$ cat config.mk
export PLATFORM = ihp-sg13g2
export DESIGN_NAME = gpu_pixel_arbiter
export DESIGN_NICKNAME = d
export VERILOG_FILES = /design/src/rtl/gpu_pixel_arbiter.sv
export SDC_FILE = /design/constraint.sdc
export NUM_CORES = 1
export LEC_CHECK = 0
export ABC_CLOCK_PERIOD_IN_PS = 1800
export BUFFER_PORTS_ARGS = -buffer_cell sg13g2_buf_4
export CAP_MARGIN = 40
export CELL_PAD_IN_SITES_DETAIL_PLACEMENT = 1
export CELL_PAD_IN_SITES_GLOBAL_PLACEMENT = 1
export CORE_ASPECT_RATIO = 1.1
export CORE_UTILIZATION = 40
export DETAILED_ROUTE_END_ITERATION = 6
export GPL_TIMING_DRIVEN = 0
export PLACE_DENSITY_LB_ADDON = 0.1
export SLEW_MARGIN = 20
export SYNTH_ARGS = -nofsm -noshare
export SYNTH_HDL_FRONTEND = slang
export SYNTH_SLANG_ARGS = --single-unit
$ cat constraint.sdc
create_clock -name clk -period 1.8 [get_ports clk]
set_input_delay 0.09 -clock clk [delete_from_list [all_inputs] [get_ports clk]]
set_output_delay 0.09 -clock clk [all_outputs]
set_load 0.01 [all_outputs]
$ cat src/rtl/gpu_pixel_arbiter.sv
// Arbitrates the framebuffer pixel-write path between the line and fill engines.
// Line has priority, and a burst limit keeps either engine from starving the other.
module gpu_pixel_arbiter #(
  parameter int MAX_BURST    = 8,
  parameter int WIDTH_BITS   = 10,
  parameter int HEIGHT_BITS  = 10,
  parameter int CHANNEL_BITS = 8
) (
  input  logic                    clk,
  input  logic                    n_rst,
  input  logic                    line_req,
  input  logic [WIDTH_BITS-1:0]   x_line_i,
  input  logic [HEIGHT_BITS-1:0]  y_line_i,
  input  logic [CHANNEL_BITS-1:0] r_line_i,
  input  logic [CHANNEL_BITS-1:0] g_line_i,
  input  logic [CHANNEL_BITS-1:0] b_line_i,
  input  logic                    fill_req,
  input  logic [WIDTH_BITS-1:0]   x_fill_i,
  input  logic [HEIGHT_BITS-1:0]  y_fill_i,
  input  logic [CHANNEL_BITS-1:0] r_fill_i,
  input  logic [CHANNEL_BITS-1:0] g_fill_i,
  input  logic [CHANNEL_BITS-1:0] b_fill_i,
  input  logic                    out_ready,
  output logic                    line_ack,
  output logic                    fill_ack,
  output logic                    pix_valid,
  output logic [WIDTH_BITS-1:0]   x_o,
  output logic [HEIGHT_BITS-1:0]  y_o,
  output logic [CHANNEL_BITS-1:0] r_o,
  output logic [CHANNEL_BITS-1:0] g_o,
  output logic [CHANNEL_BITS-1:0] b_o,
  output logic                    line_active,
  output logic                    fill_active
);

  localparam int              CNT_W   = $clog2(MAX_BURST + 1);
  localparam logic [CNT_W-1:0] CNT_MAX = CNT_W'(MAX_BURST);

  localparam logic [1:0] S_IDLE = 2'd0;
  localparam logic [1:0] S_LINE = 2'd1;
  localparam logic [1:0] S_FILL = 2'd2;

  logic [1:0]              r_state;
  logic [CNT_W-1:0]        r_cnt;
  logic                    r_pix_valid;
  logic [WIDTH_BITS-1:0]   r_x;
  logic [HEIGHT_BITS-1:0]  r_y;
  logic [CHANNEL_BITS-1:0] r_r;
  logic [CHANNEL_BITS-1:0] r_g;
  logic [CHANNEL_BITS-1:0] r_b;

  logic                    w_accept;
  logic                    w_cnt_max;
  logic                    w_sel_line;
  logic                    w_sel_fill;
  logic [1:0]              w_next_owner;

  // The output stage frees up either when empty or when its pixel is consumed now.
  assign w_accept  = !r_pix_valid || out_ready;
  assign w_cnt_max = (r_cnt == CNT_MAX);

  // Selection uses only req/state/cnt/accept so data never reaches the acks.
  always_comb begin
    w_sel_line = 1'b0;
    w_sel_fill = 1'b0;
    if (w_accept) begin
      case (r_state)
        S_LINE: begin
          if (line_req && !(fill_req && w_cnt_max)) w_sel_line = 1'b1;
          else if (fill_req)                        w_sel_fill = 1'b1;
        end
        S_FILL: begin
          if (fill_req && !(line_req && w_cnt_max)) w_sel_fill = 1'b1;
          else if (line_req)                        w_sel_line = 1'b1;
        end
        default: begin
          if (line_req)      w_sel_line = 1'b1;
          else if (fill_req) w_sel_fill = 1'b1;
        end
      endcase
    end
  end

  assign w_next_owner = w_sel_line ? S_LINE : S_FILL;

  always_ff @(posedge clk or negedge n_rst) begin
    if (!n_rst) begin
      r_state     <= S_IDLE;
      r_cnt       <= '0;
      r_pix_valid <= 1'b0;
      r_x         <= '0;
      r_y         <= '0;
      r_r         <= '0;
      r_g         <= '0;
      r_b         <= '0;
    end else if (w_accept) begin
      if (w_sel_line || w_sel_fill) begin
        r_pix_valid <= 1'b1;
        r_state     <= w_next_owner;
        if (r_state != w_next_owner) r_cnt <= CNT_W'(1);
        else if (!w_cnt_max)         r_cnt <= r_cnt + CNT_W'(1);
        if (w_sel_line) begin
          r_x <= x_line_i;
          r_y <= y_line_i;
          r_r <= r_line_i;
          r_g <= g_line_i;
          r_b <= b_line_i;
        end else begin
          r_x <= x_fill_i;
          r_y <= y_fill_i;
          r_r <= r_fill_i;
          r_g <= g_fill_i;
          r_b <= b_fill_i;
        end
      end else begin
        r_pix_valid <= 1'b0;
        r_state     <= S_IDLE;
        r_cnt       <= '0;
      end
    end
  end

  assign line_ack    = w_sel_line;
  assign fill_ack    = w_sel_fill;
  assign pix_valid   = r_pix_valid;
  assign x_o         = r_x;
  assign y_o         = r_y;
  assign r_o         = r_r;
  assign g_o         = r_g;
  assign b_o         = r_b;
  assign line_active = (r_state == S_LINE);
  assign fill_active = (r_state == S_FILL);

endmodule

==> reports/qor.yml, run 1 <==
clock_skew_ns: 0.00540
syn_area_mm2: 0.00519
routedWlPerCell_um: 32.2
drtPass1Iterations: 4
core_area_mm2: 0.0127
clock-sinks: 51
irDropWorstVdd_uv: 6020
yosys.area_share.simple_pct: 28.8
hold_violations: 0
fmax_mhz: 625
finalSetupViolCount: 0
seq_area_frac_synth_pct: 48.1
clk_pin_slew_worst_paths_ns: 0.05
r2r_slack_ns: 0.20
required_ns: 1.91
p_per_area_mw_per_mm2: 397
numPortBuffers: 141
crit_path_end: "g_o[2]$_DFFE_PN0P_"
yosys.cell_types.count: 25
crit_start: "pix_valid$_DFFE_PN0P_"
ys_seq_elements: 51
fin_setup_tns_ns: 0
critical_path_arrival_ns: 1.71
routed_via_density: 6.14
area_delta_synth_final_pct: 47.4
relSlewSlack_pct: 90.3
drv_cap: 0
reg2reg_from: "pix_valid$_DFFE_PN0P_"
antenna_found_initial: 0
clockRootBuffer: "buf_4"
hpwl_um: 13200
finish.net_count: 589
start_util_pct: 41.0
synth-xor-area-share_pct: 0
worst_slew_pin_slew_ns: 0.243
grt_usage_pct: 9.94
tap-cell-count: 0
htree_levels: 3
place.gp.congestion: 0.549
crit_path_max_fanout: 8
grt_pass1_vias: 3383
die_h_um: 154
synth_compound_area_share_pct: 13.0
crit_type: "reg -> reg"
cts_max_path_buffers: 2
pre_cts_slack_ns: 0.0601
finalCritPeriodShare_pct: 88.8
synthesis.nets: 402
cts_tree: "built"
setup_ws_ns: 0.201
die_area_mm2: 0.0222
ioPinCount: 142
critPathLaunchType: "register"
yosysWarnings: 1
diodes: 0
drc: 0
holdBufCountCts: 0
hp-class: "in -> reg"
drv_fanout: 0
synthMuxAreaShare_pct: 0
cts_buffers: 9
cp-end-kind: "register"
fin_crit_ns: 1.60
rsz0062_at_grt: "false"
hold_start: "g_line_i[3]"
grt_pass1_wl_um: 24400
fill_cells: 847
synth.avg_cell_area_um2: 16.8
leakage_nw: 325
synth_comb_area_leader: "simple AND/OR/NAND/NOR gates"
wl_um: 16100
utilization_pct: 60.5
drt_iter0_drc: 144
rr_endpoint: "g_o[2]$_DFFE_PN0P_"
antenna_left: 0
drive_gt1_share_pct: 35.9
overflow: 0
clock_latency_ns: 0.23
die_width_um: 144
synth_cells: 309
fp-row-count: 31
reg2regPathDepth: 10
routed-via-count: 3062
slew_viol_final: 0
grt_max_degree: 9
status: "finished, final reports clean"
[final cells by class]
cell class,instances,area (um^2),area share [%]
Clock inverter,5,27.2,0.356
Multi-Input combinational cell,225,2170,28.3
Sequential cell,51,2500,32.7
Timing Repair Buffer,176,2300,30.1
Clock buffer,9,131,1.71
Buffer,30,508,6.64
Inverter,3,16.3,0.213
[logic make-up (layout without fill, tap and decap cells)]
kind of cell | count (synthesis) | in the layout
AOI/OAI and AO/OA | 62 | 62
buffers and inverters | 33 | 223
DFF | 51 | 51
and+or+nand+nor | 163 | 163
[where the power goes]
| part | internal (mW) | switching [mW] |
|---|---|---|
| Combinational | 0.430 | 0.332 |
| Clock | 0.193 | 0.253 |
| Sequential | 1.75 | 0.0802 |
| Total | 2.37 | 0.665 |
[how the worst min path moves through the flow]
stage / end / cells past startpoint
2_1_floorplan: b_o[0]$_DFFE_PN0P_ / 0
3_3_place_gp: r_o[1]$_DFFE_PN0P_ / 3
3_5_place_dp: g_o[3]$_DFFE_PN0P_ / 3
4_1_cts: g_o[3]$_DFFE_PN0P_ / 3
5_1_grt: g_o[3]$_DFFE_PN0P_ / 3
6_report: g_o[3]$_DFFE_PN0P_ / 3
[state kept, by name (all words and copies together) (netlist names)]
register	count
x_o	10
y_o	10
b_o	8
g_o	8
r_o	8
r_cnt	4
r_state	2
pix_valid	1
[cells in the mapped netlist, drive strengths merged]
master    n  share of area [%]
nand2     5               0.70
nor2b     3               0.73
nor4      1               0.21
a21o      7                1.7
dfrbpq   51                 48
nand2b    2               0.45
a22oi    45                9.4
nand3   136                 24
nor2      5               0.84
buf      30                9.8
or2       2               0.35
and2      4               0.70
a21oi     5               0.98
o21ai     5               0.87
and3      1               0.24
inv       3               0.31
or3       1               0.24
nor3      3               0.52
[through the flow]
step,hold slack (ns),cells,cell area (um^2),power (mW)
2_1_floorplan,0.187,309,5190,2.14
3_3_place_gp,0.271,450,7240,2.57
3_5_place_dp,0.277,485,7490,2.61
4_1_cts,0.0183,499,7650,3.06
5_1_grt,0.00113,499,7650,3.18
6_report,0.0339,499,7650,3.04
[layout by cell type (no fill, tap or decap), drive strengths merged]
| cell | count |
|---|---|
| nand3 | 136 |
| a21oi | 5 |
| a21o | 7 |
| or2 | 2 |
| nor2b | 3 |
| inv | 8 |
| nor3 | 3 |
| nor2 | 5 |
| and2 | 4 |
| and3 | 1 |
| buf | 215 |
| a22oi | 45 |
| dfrbpq | 51 |
| or3 | 1 |
| nand2b | 2 |
| o21ai | 5 |
| nor4 | 1 |
| nand2 | 5 |
[critical path: stages (launching register included)]
cell	delay [ns]
dfrbpq_1	0.21
nor2b_2	0.22
or2_1	0.14
buf_8	0.07
buf_1	0.17
nor2_2	0.07
buf_8	0.10
buf_4	0.08
buf_1	0.16
a22oi_1	0.13
nand3_1	0.10
[routing by layer]
| layer | GRT usage, % | share of wire (%) | routed length (um) |
|---|---|---|---|
| Metal5 | 0 | 0 | 0 |
| Metal4 | 0 | 1.1 | 181 |
| Metal2 | 25.8 | 58 | 9280 |
| Metal3 | 15.0 | 41 | 6600 |
[what timing repair did]
item	4_1_cts	5_1_grt
setup buffers	0	0
gates resized for setup	0	1
hold endpoints to repair	0	0
endpoints found under the setup margin	0	33
No activity file was read; power rests on OpenSTA's default activity.
==> run 2: changes to the inputs <==
- ABC_CLOCK_PERIOD_IN_PS: 1800 -> 1900
- CORE_UTILIZATION: 40 -> 35
- clock period: 1.8 -> 1.9 ns (I/O delays scaled with it)
==> run 2 against run 1 <==
  * Critical path depth fell by 1
  * Power fell by 4.9%
  * Register-to-register slack worse by 0.06 ns
  * Core utilization is 7.4 points lower
  * Sequential cell count is the same
  * Clock skew rose by 0.0016 ns
  * Worst setup slack got worse by 0.065 ns
  * Non-clock buffer count up 1
==> reports/qor.yml, run 2 (same netlist as run 1, synthesis figures left out) <==
finish.net_count: 590  # +0.17%
cp_top_family: "buffers and inverters"
place.gp.congestion: 0.570  # +3.7%
crit_buf_inv: 4  # -1
routedWlPerCell_um: 32.1  # -0.15%
wl_metal2_um: 9130  # -1.5%
drc: 0  # unchanged
critPathLaunchType: "register"
slowest_stage: "buf_1"
p_sw_mw: 0.639  # -3.9%
drtPass1Iterations: 4  # unchanged
ioPinCount: 142  # unchanged
required_ns: 2.02  # +0.11 ns
finalSetupViolCount: 0  # unchanged
clock-sinks: 51  # unchanged
reg2reg_from: "r_cnt[3]$_DFFE_PN0P_"
rr_endpoint: "r_o[1]$_DFFE_PN0P_"
use_metal4_pct: 0  # unchanged
grt_usage_pct: 9.10  # -0.84 points
reg2regPathDepth: 9  # -1
antenna_found_initial: 0  # unchanged
irDropWorstVdd_uv: 3750  # -38%
cts_max_path_buffers: 2  # unchanged
clock_skew_ns: 0.00699  # +0.00158 ns
share_comb_of_total_power_pct: 24.8  # -0.3 points
fmax_mhz: 567  # -9.3%
hold_depth: 3  # unchanged
drive_gt1_share_pct: 35.6  # -0.27 points
seq_power_share_pct: 60.0  # -0.2 points
core_area_mm2: 0.0144  # +14%
cts_tree: "built"
drv_fanout: 0  # unchanged
overflow: 0  # unchanged
fin_setup_tns_ns: 0  # unchanged
drv_cap: 0  # unchanged
routed_via_density: 6.10  # -0.56%
route.metal4.wl_um: 270  # +49%
hold_violations: 0  # unchanged
multi_input_area_mm2: 0.00217  # unchanged
hpwl_um: 13100  # -0.54%
htree_levels: 3  # unchanged
wl_metal3_um: 6660  # +0.94%
crit_type: "reg -> reg"
wl_um: 16100  # about the same
worst_slew_pin_slew_ns: 0.410  # +0.166 ns
p_int_mw: 2.25  # -5.2%
dpl_cell_area_mm2: 0.00750  # about the same
status: "finished, final reports clean"
diodes: 0  # unchanged
die_h_um: 163  # +5.3%
critical_path.cell_chain: "nor2b_2 -> a21o_1 -> a21o_1 -> buf_8 -> buf_1 -> buf_16 -> buf_1 -> nand3_1 -> nand3_1"
grt_max_degree: 9  # unchanged
grtUsagemetal3_pct: 13.6  # -1.4 points
leakage_nw: 441  # +36%
holdBufCountCts: 0  # unchanged
p_per_area_mw_per_mm2: 377  # -5.0%
r2r_slack_ns: 0.14  # -0.06 ns
tap-cell-count: 0  # unchanged
start_util_pct: 36.0  # -5.0 points
die_area_mm2: 0.0246  # +11%
most-common-layout-cells: "buf_4 (159), nand3_1 (136), dfrbpq_1 (51)"
cts_buffers: 9  # unchanged
slew_viol_final: 0  # unchanged
gr-max-usage-layer: "Metal2"
fin_crit_ns: 1.76  # +0.165 ns
crit_path_max_fanout: 8  # unchanged
antenna_left: 0  # unchanged
grtUsagemetal2_pct: 23.8  # -2.0 points
area_delta_synth_final_pct: 47.5  # about the same
grt_pass1_vias: 3456  # +2.2%
cts_setup_buffers: 0  # unchanged
clk_pin_slew_worst_paths_ns: 0.05  # about the same
regArea_mm2: 0.00250  # unchanged
cts_resized: 0  # unchanged
relSlewSlack_pct: 83.7  # -6.6 points
numPortBuffers: 141  # unchanged
fp-row-count: 33  # +6.5%
die_width_um: 151  # +5.2%
switching_share_pct: 22.1  # +0.24 points
clock_latency_ns: 0.24  # about the same
hold_start: "r_line_i[4]"
final_common_cell: "buf_4"
fill_cells: 967  # +14%
cp_slowest_stage_delay_ns: 0.33  # +0.11 ns
final_cell_area_mm2: 0.00766  # about the same
drt_iter0_drc: 140  # -2.8%
clkPwrFrac_pct: 15.2  # +0.5 points
hp-class: "in -> reg"
clockRootBuffer: "buf_4"
cp-end-kind: "register"
holdPathEnd: "r_o[4]$_DFFE_PN0P_"
finalCritPeriodShare_pct: 92.8  # +4.0 points
routed-via-count: 3051  # -0.36%
grt_pass1_wl_um: 25000  # +2.4%
rsz0062_at_grt: "false"
critical_path_arrival_ns: 1.88  # +0.17 ns
==> run 2: changes by cell type in the layout (fill, tap and decap cells not counted), sizes merged <==
cell	previous run	this run
buf	215	216
==> run 2: routing by layer <==
layer / up-vias / part of all wire (%)
Metal5: - / 0
Metal2: 1415 / 57
Metal4: 0 / 1.7
Metal3: 52 / 41
Metal1: 1584 / -
==> run 2: cell type report <==
type,count,share of cell area (%)
plain buffers,30,6.64
clock buffers,9,1.71
clock inverters,5,0.355
inverters,3,0.213
multi-input cells,225,28.3
flip-flops and latches,51,32.6
repair buffers,177,30.1
==> run 2: worst max path at each step <==
stage                     slack, ns             startpoint            endpoint  cells past startpoint
after floorplan                0.86  pix_valid$_DFFE_PN0P_  b_o[0]$_DFFE_PN0P_                      8
after detailed placement       0.14   r_cnt[3]$_DFFE_PN0P_  r_o[1]$_DFFE_PN0P_                      9
after CTS                      0.13   r_cnt[3]$_DFFE_PN0P_  r_o[1]$_DFFE_PN0P_                      9
after global placement         0.72  pix_valid$_DFFE_PN0P_  b_o[7]$_DFFE_PN0P_                      8
final                          0.14   r_cnt[3]$_DFFE_PN0P_  r_o[1]$_DFFE_PN0P_                      9
after global routing           0.01   r_cnt[3]$_DFFE_PN0P_  r_o[1]$_DFFE_PN0P_                      9
==> run 2: power by group through the flow <==
stage	clock [mW]	sequential, mW	combinational, mW
global placement	0	1.75	0.687
detailed placement	0	1.75	0.726
global route	0.493	1.74	0.783
CTS	0.452	1.73	0.728
finish	0.439	1.73	0.717
floorplan	0	1.77	0.261
==> run 2: per-stage QoR <==
| stage | util (%) | hold WS (ns) | power (mW) | setup slack (ns) | std cells |
|---|---|---|---|---|---|
| after floorplan | - | 0.192 | 2.03 | 0.863 | 309 |
| after global placement | 50.2 | 0.277 | 2.44 | 0.723 | 450 |
| after detailed placement | 52.0 | 0.283 | 2.48 | 0.140 | 486 |
| after CTS | 53.1 | 0.0166 | 2.91 | 0.125 | 500 |
| after global routing | 53.1 | 0.00839 | 3.02 | 0.0110 | 500 |
| final | 53.1 | 0.0314 | 2.89 | 0.136 | 500 |
==> run 2: worst register-to-register path: stages, from the launching register on <==
cell,delay [ns]
dfrbpq_1,0.22
nor2b_2,0.16
a21o_1,0.16
a21o_1,0.14
buf_8,0.08
buf_1,0.33
buf_16,0.17
buf_1,0.17
nand3_1,0.15
nand3_1,0.06
==> run 3: changes to the inputs <==
- MAX_ROUTING_LAYER: not set -> Metal4
- PLACE_DENSITY: not set -> 0.85
- PLACE_DENSITY_LB_ADDON: 0.1 -> not set
==> run 3 against run 2 <==
  * Register-to-register slack improved by 0.14 ns
  * Non-clock buffer count unchanged
  * Final area is essentially flat
  * First-iteration DRC count is 38% higher
  * Core utilization is essentially flat
  * Via count rose by 3.1%
  * Sequential cell count stayed put
  * Count of clock-buffer cells in the layout unchanged
  * Critical endpoint is now x_o[2]$_DFFE_PN0P_
==> reports/qor.yml, run 3 (same netlist as run 1, synthesis figures left out) <==
routed_via_density: 6.29  # +3.1%
grt_max_degree: 9  # unchanged
drv_fanout: 0  # unchanged
drt_iter0_drc: 193  # +38%
antenna_left: 0  # unchanged
cts_buffers: 9  # unchanged
irDropWorstVdd_uv: 3790  # +1.0%
crit_type: "reg -> reg"
finish.net_count: 590  # unchanged
fmax_mhz: 614  # +8.3%
drive_gt1_share_pct: 35.8  # +0.20 points
relSlewSlack_pct: 88.8  # +5.2 points
most-common-layout-cells: "buf_4 (159), nand3_1 (136), dfrbpq_1 (51)"
pre_cts_slack_ns: 0.100  # -0.0399 ns
start_util_pct: 36.0  # unchanged
hp-class: "in -> reg"
htree_levels: 3  # unchanged
required_ns: 2.02  # about the same
numPortBuffers: 141  # unchanged
die_width_um: 151  # unchanged
tap-cell-count: 0  # unchanged
hold_violations: 0  # unchanged
routedWlPerCell_um: 33.3  # +3.6%
grtUsagemetal3_pct: 12.4  # -1.2 points
grt_pass1_vias: 3365  # -2.6%
crit_path_max_fanout: 8  # unchanged
numPlacedInstances: 486  # unchanged
cts_max_path_buffers: 2  # unchanged
rsz0062_at_grt: "false"
setup_ws_ns: 0.272  # +0.136 ns
ioPinCount: 142  # unchanged
cts_setup_buffers: 0  # unchanged
wl_um: 16600  # +3.6%
die_area_mm2: 0.0246  # unchanged
cp-end-kind: "register"
fin_setup_tns_ns: 0  # unchanged
area_delta_synth_final_pct: 47.5  # about the same
p_per_area_mw_per_mm2: 379  # +0.40%
finalSetupViolCount: 0  # unchanged
drv_cap: 0  # unchanged
diodes: 0  # unchanged
critPathLaunchType: "register"
clock_skew_ns: 0.00392  # -0.00306 ns
drtPass1Iterations: 4  # unchanged
routed-via-count: 3147  # +3.1%
cts_tree: "built"
slew_viol_final: 0  # unchanged
fp-row-count: 33  # unchanged
grt_usage_pct: 12.5  # +3.4 points
fin_cells: 500  # unchanged
clockRootBuffer: "buf_4"
grtUsagemetal2_pct: 25.3  # +1.5 points
final_common_cell: "buf_4"
route.metal4.wl_um: 247  # -8.5%
leakage_nw: 434  # -1.7%
worst_slew_pin_slew_ns: 0.280  # -0.129 ns
core_area_mm2: 0.0144  # unchanged
place.gp.congestion: 0.703  # +23%
hpwl_um: 13600  # +3.9%
grt_pass1_wl_um: 25000  # about the same
gr-max-usage-layer: "Metal2"
die_h_um: 163  # unchanged
overflow: 0  # unchanged
use_metal4_pct: 0  # unchanged
critical_path_arrival_ns: 1.75  # -0.13 ns
antenna_found_initial: 0  # unchanged
finalCritPeriodShare_pct: 85.7  # -7.1 points
fin_crit_ns: 1.63  # -0.136 ns
status: "finished, final reports clean"
clk_pin_slew_worst_paths_ns: 0.05  # about the same
clock_latency_ns: 0.24  # about the same
drc: 0  # unchanged
wl_metal3_um: 6620  # -0.66%
clock-sinks: 51  # unchanged
wl_metal2_um: 9780  # +7.1%
run 3: cell types whose count changed in the layout (fill, tap and decap cells not counted):
| cell | previous run | this run |
|---|---|---|
| buf_1 | 45 | 44 |
| buf_2 | 4 | 5 |
run 3: area by class of cell:
| class | count | area (um^2) |
|---|---|---|
| multi-input cells | 225 | 2170 |
| clock inverters | 5 | 27.2 |
| clock buffers | 9 | 131 |
| plain buffers | 30 | 508 |
| fillers | 991 | 6770 |
| inverters | 3 | 16.3 |
| repair buffers | 177 | 2310 |
| flip-flops and latches | 51 | 2500 |
run 3: final timing paths:
check                                  startpoint                      to  slack [ns]  cells after the start
max                          r_cnt[3]$_DFFE_PN0P_      x_o[2]$_DFFE_PN0P_        0.27                      9
min                                   b_line_i[6]      b_o[6]$_DFFE_PN0P_        0.03                      3
max reg2reg                  r_cnt[3]$_DFFE_PN0P_      x_o[2]$_DFFE_PN0P_        0.27                      9
min reg2reg                r_state[0]$_DFFE_PN0P_  r_state[0]$_DFFE_PN0P_        0.33                      1
max in group asynchronous                   n_rst      x_o[4]$_DFFE_PN0P_        0.99                      5
min in group asynchronous                   n_rst      y_o[8]$_DFFE_PN0P_        0.35                      3
run 3: report_power, final:
group	total, mW	internal, mW	switching (mW)
Sequential	1.73	1.66	0.0778
Combinational	0.728	0.408	0.320
Clock	0.437	0.183	0.254
Total	2.90	2.25	0.652
run 3: per-layer routing:
metal | up-vias | share of wire, %
Metal5 | - | 0
Metal4 | 0 | 1.5
Metal3 | 55 | 40
Metal2 | 1509 | 59
Metal1 | 1583 | -
run 3: stage by stage:
| step | hold WS (ns) | total power [mW] | instance area, um^2 | utilization, % |
|---|---|---|---|---|
| floorplan | 0.192 | 2.03 | 5190 | - |
| global placement | 0.277 | 2.43 | 7240 | 50.2 |
| detailed placement | 0.284 | 2.48 | 7500 | 52.0 |
| CTS | 0.0262 | 2.92 | 7660 | 53.1 |
| global route | 0.00663 | 3.02 | 7660 | 53.1 |
| finish | 0.0349 | 2.90 | 7660 | 53.1 |
run 3: what timing repair did:
action	in CTS	in global routing
endpoints found under the setup margin	0	9
resized for setup	0	1
hold buffers	0	0
run 3: worst max-delay path, stage by stage, from the launching register on:
cell and delay (ns):
dfrbpq_1 0.21, nor2b_2 0.16, a21o_1 0.17, a21o_1 0.15, buf_8 0.08, buf_2 0.21, buf_16 0.13, buf_1 0.18
nand3_1 0.15, nand3_1 0.07
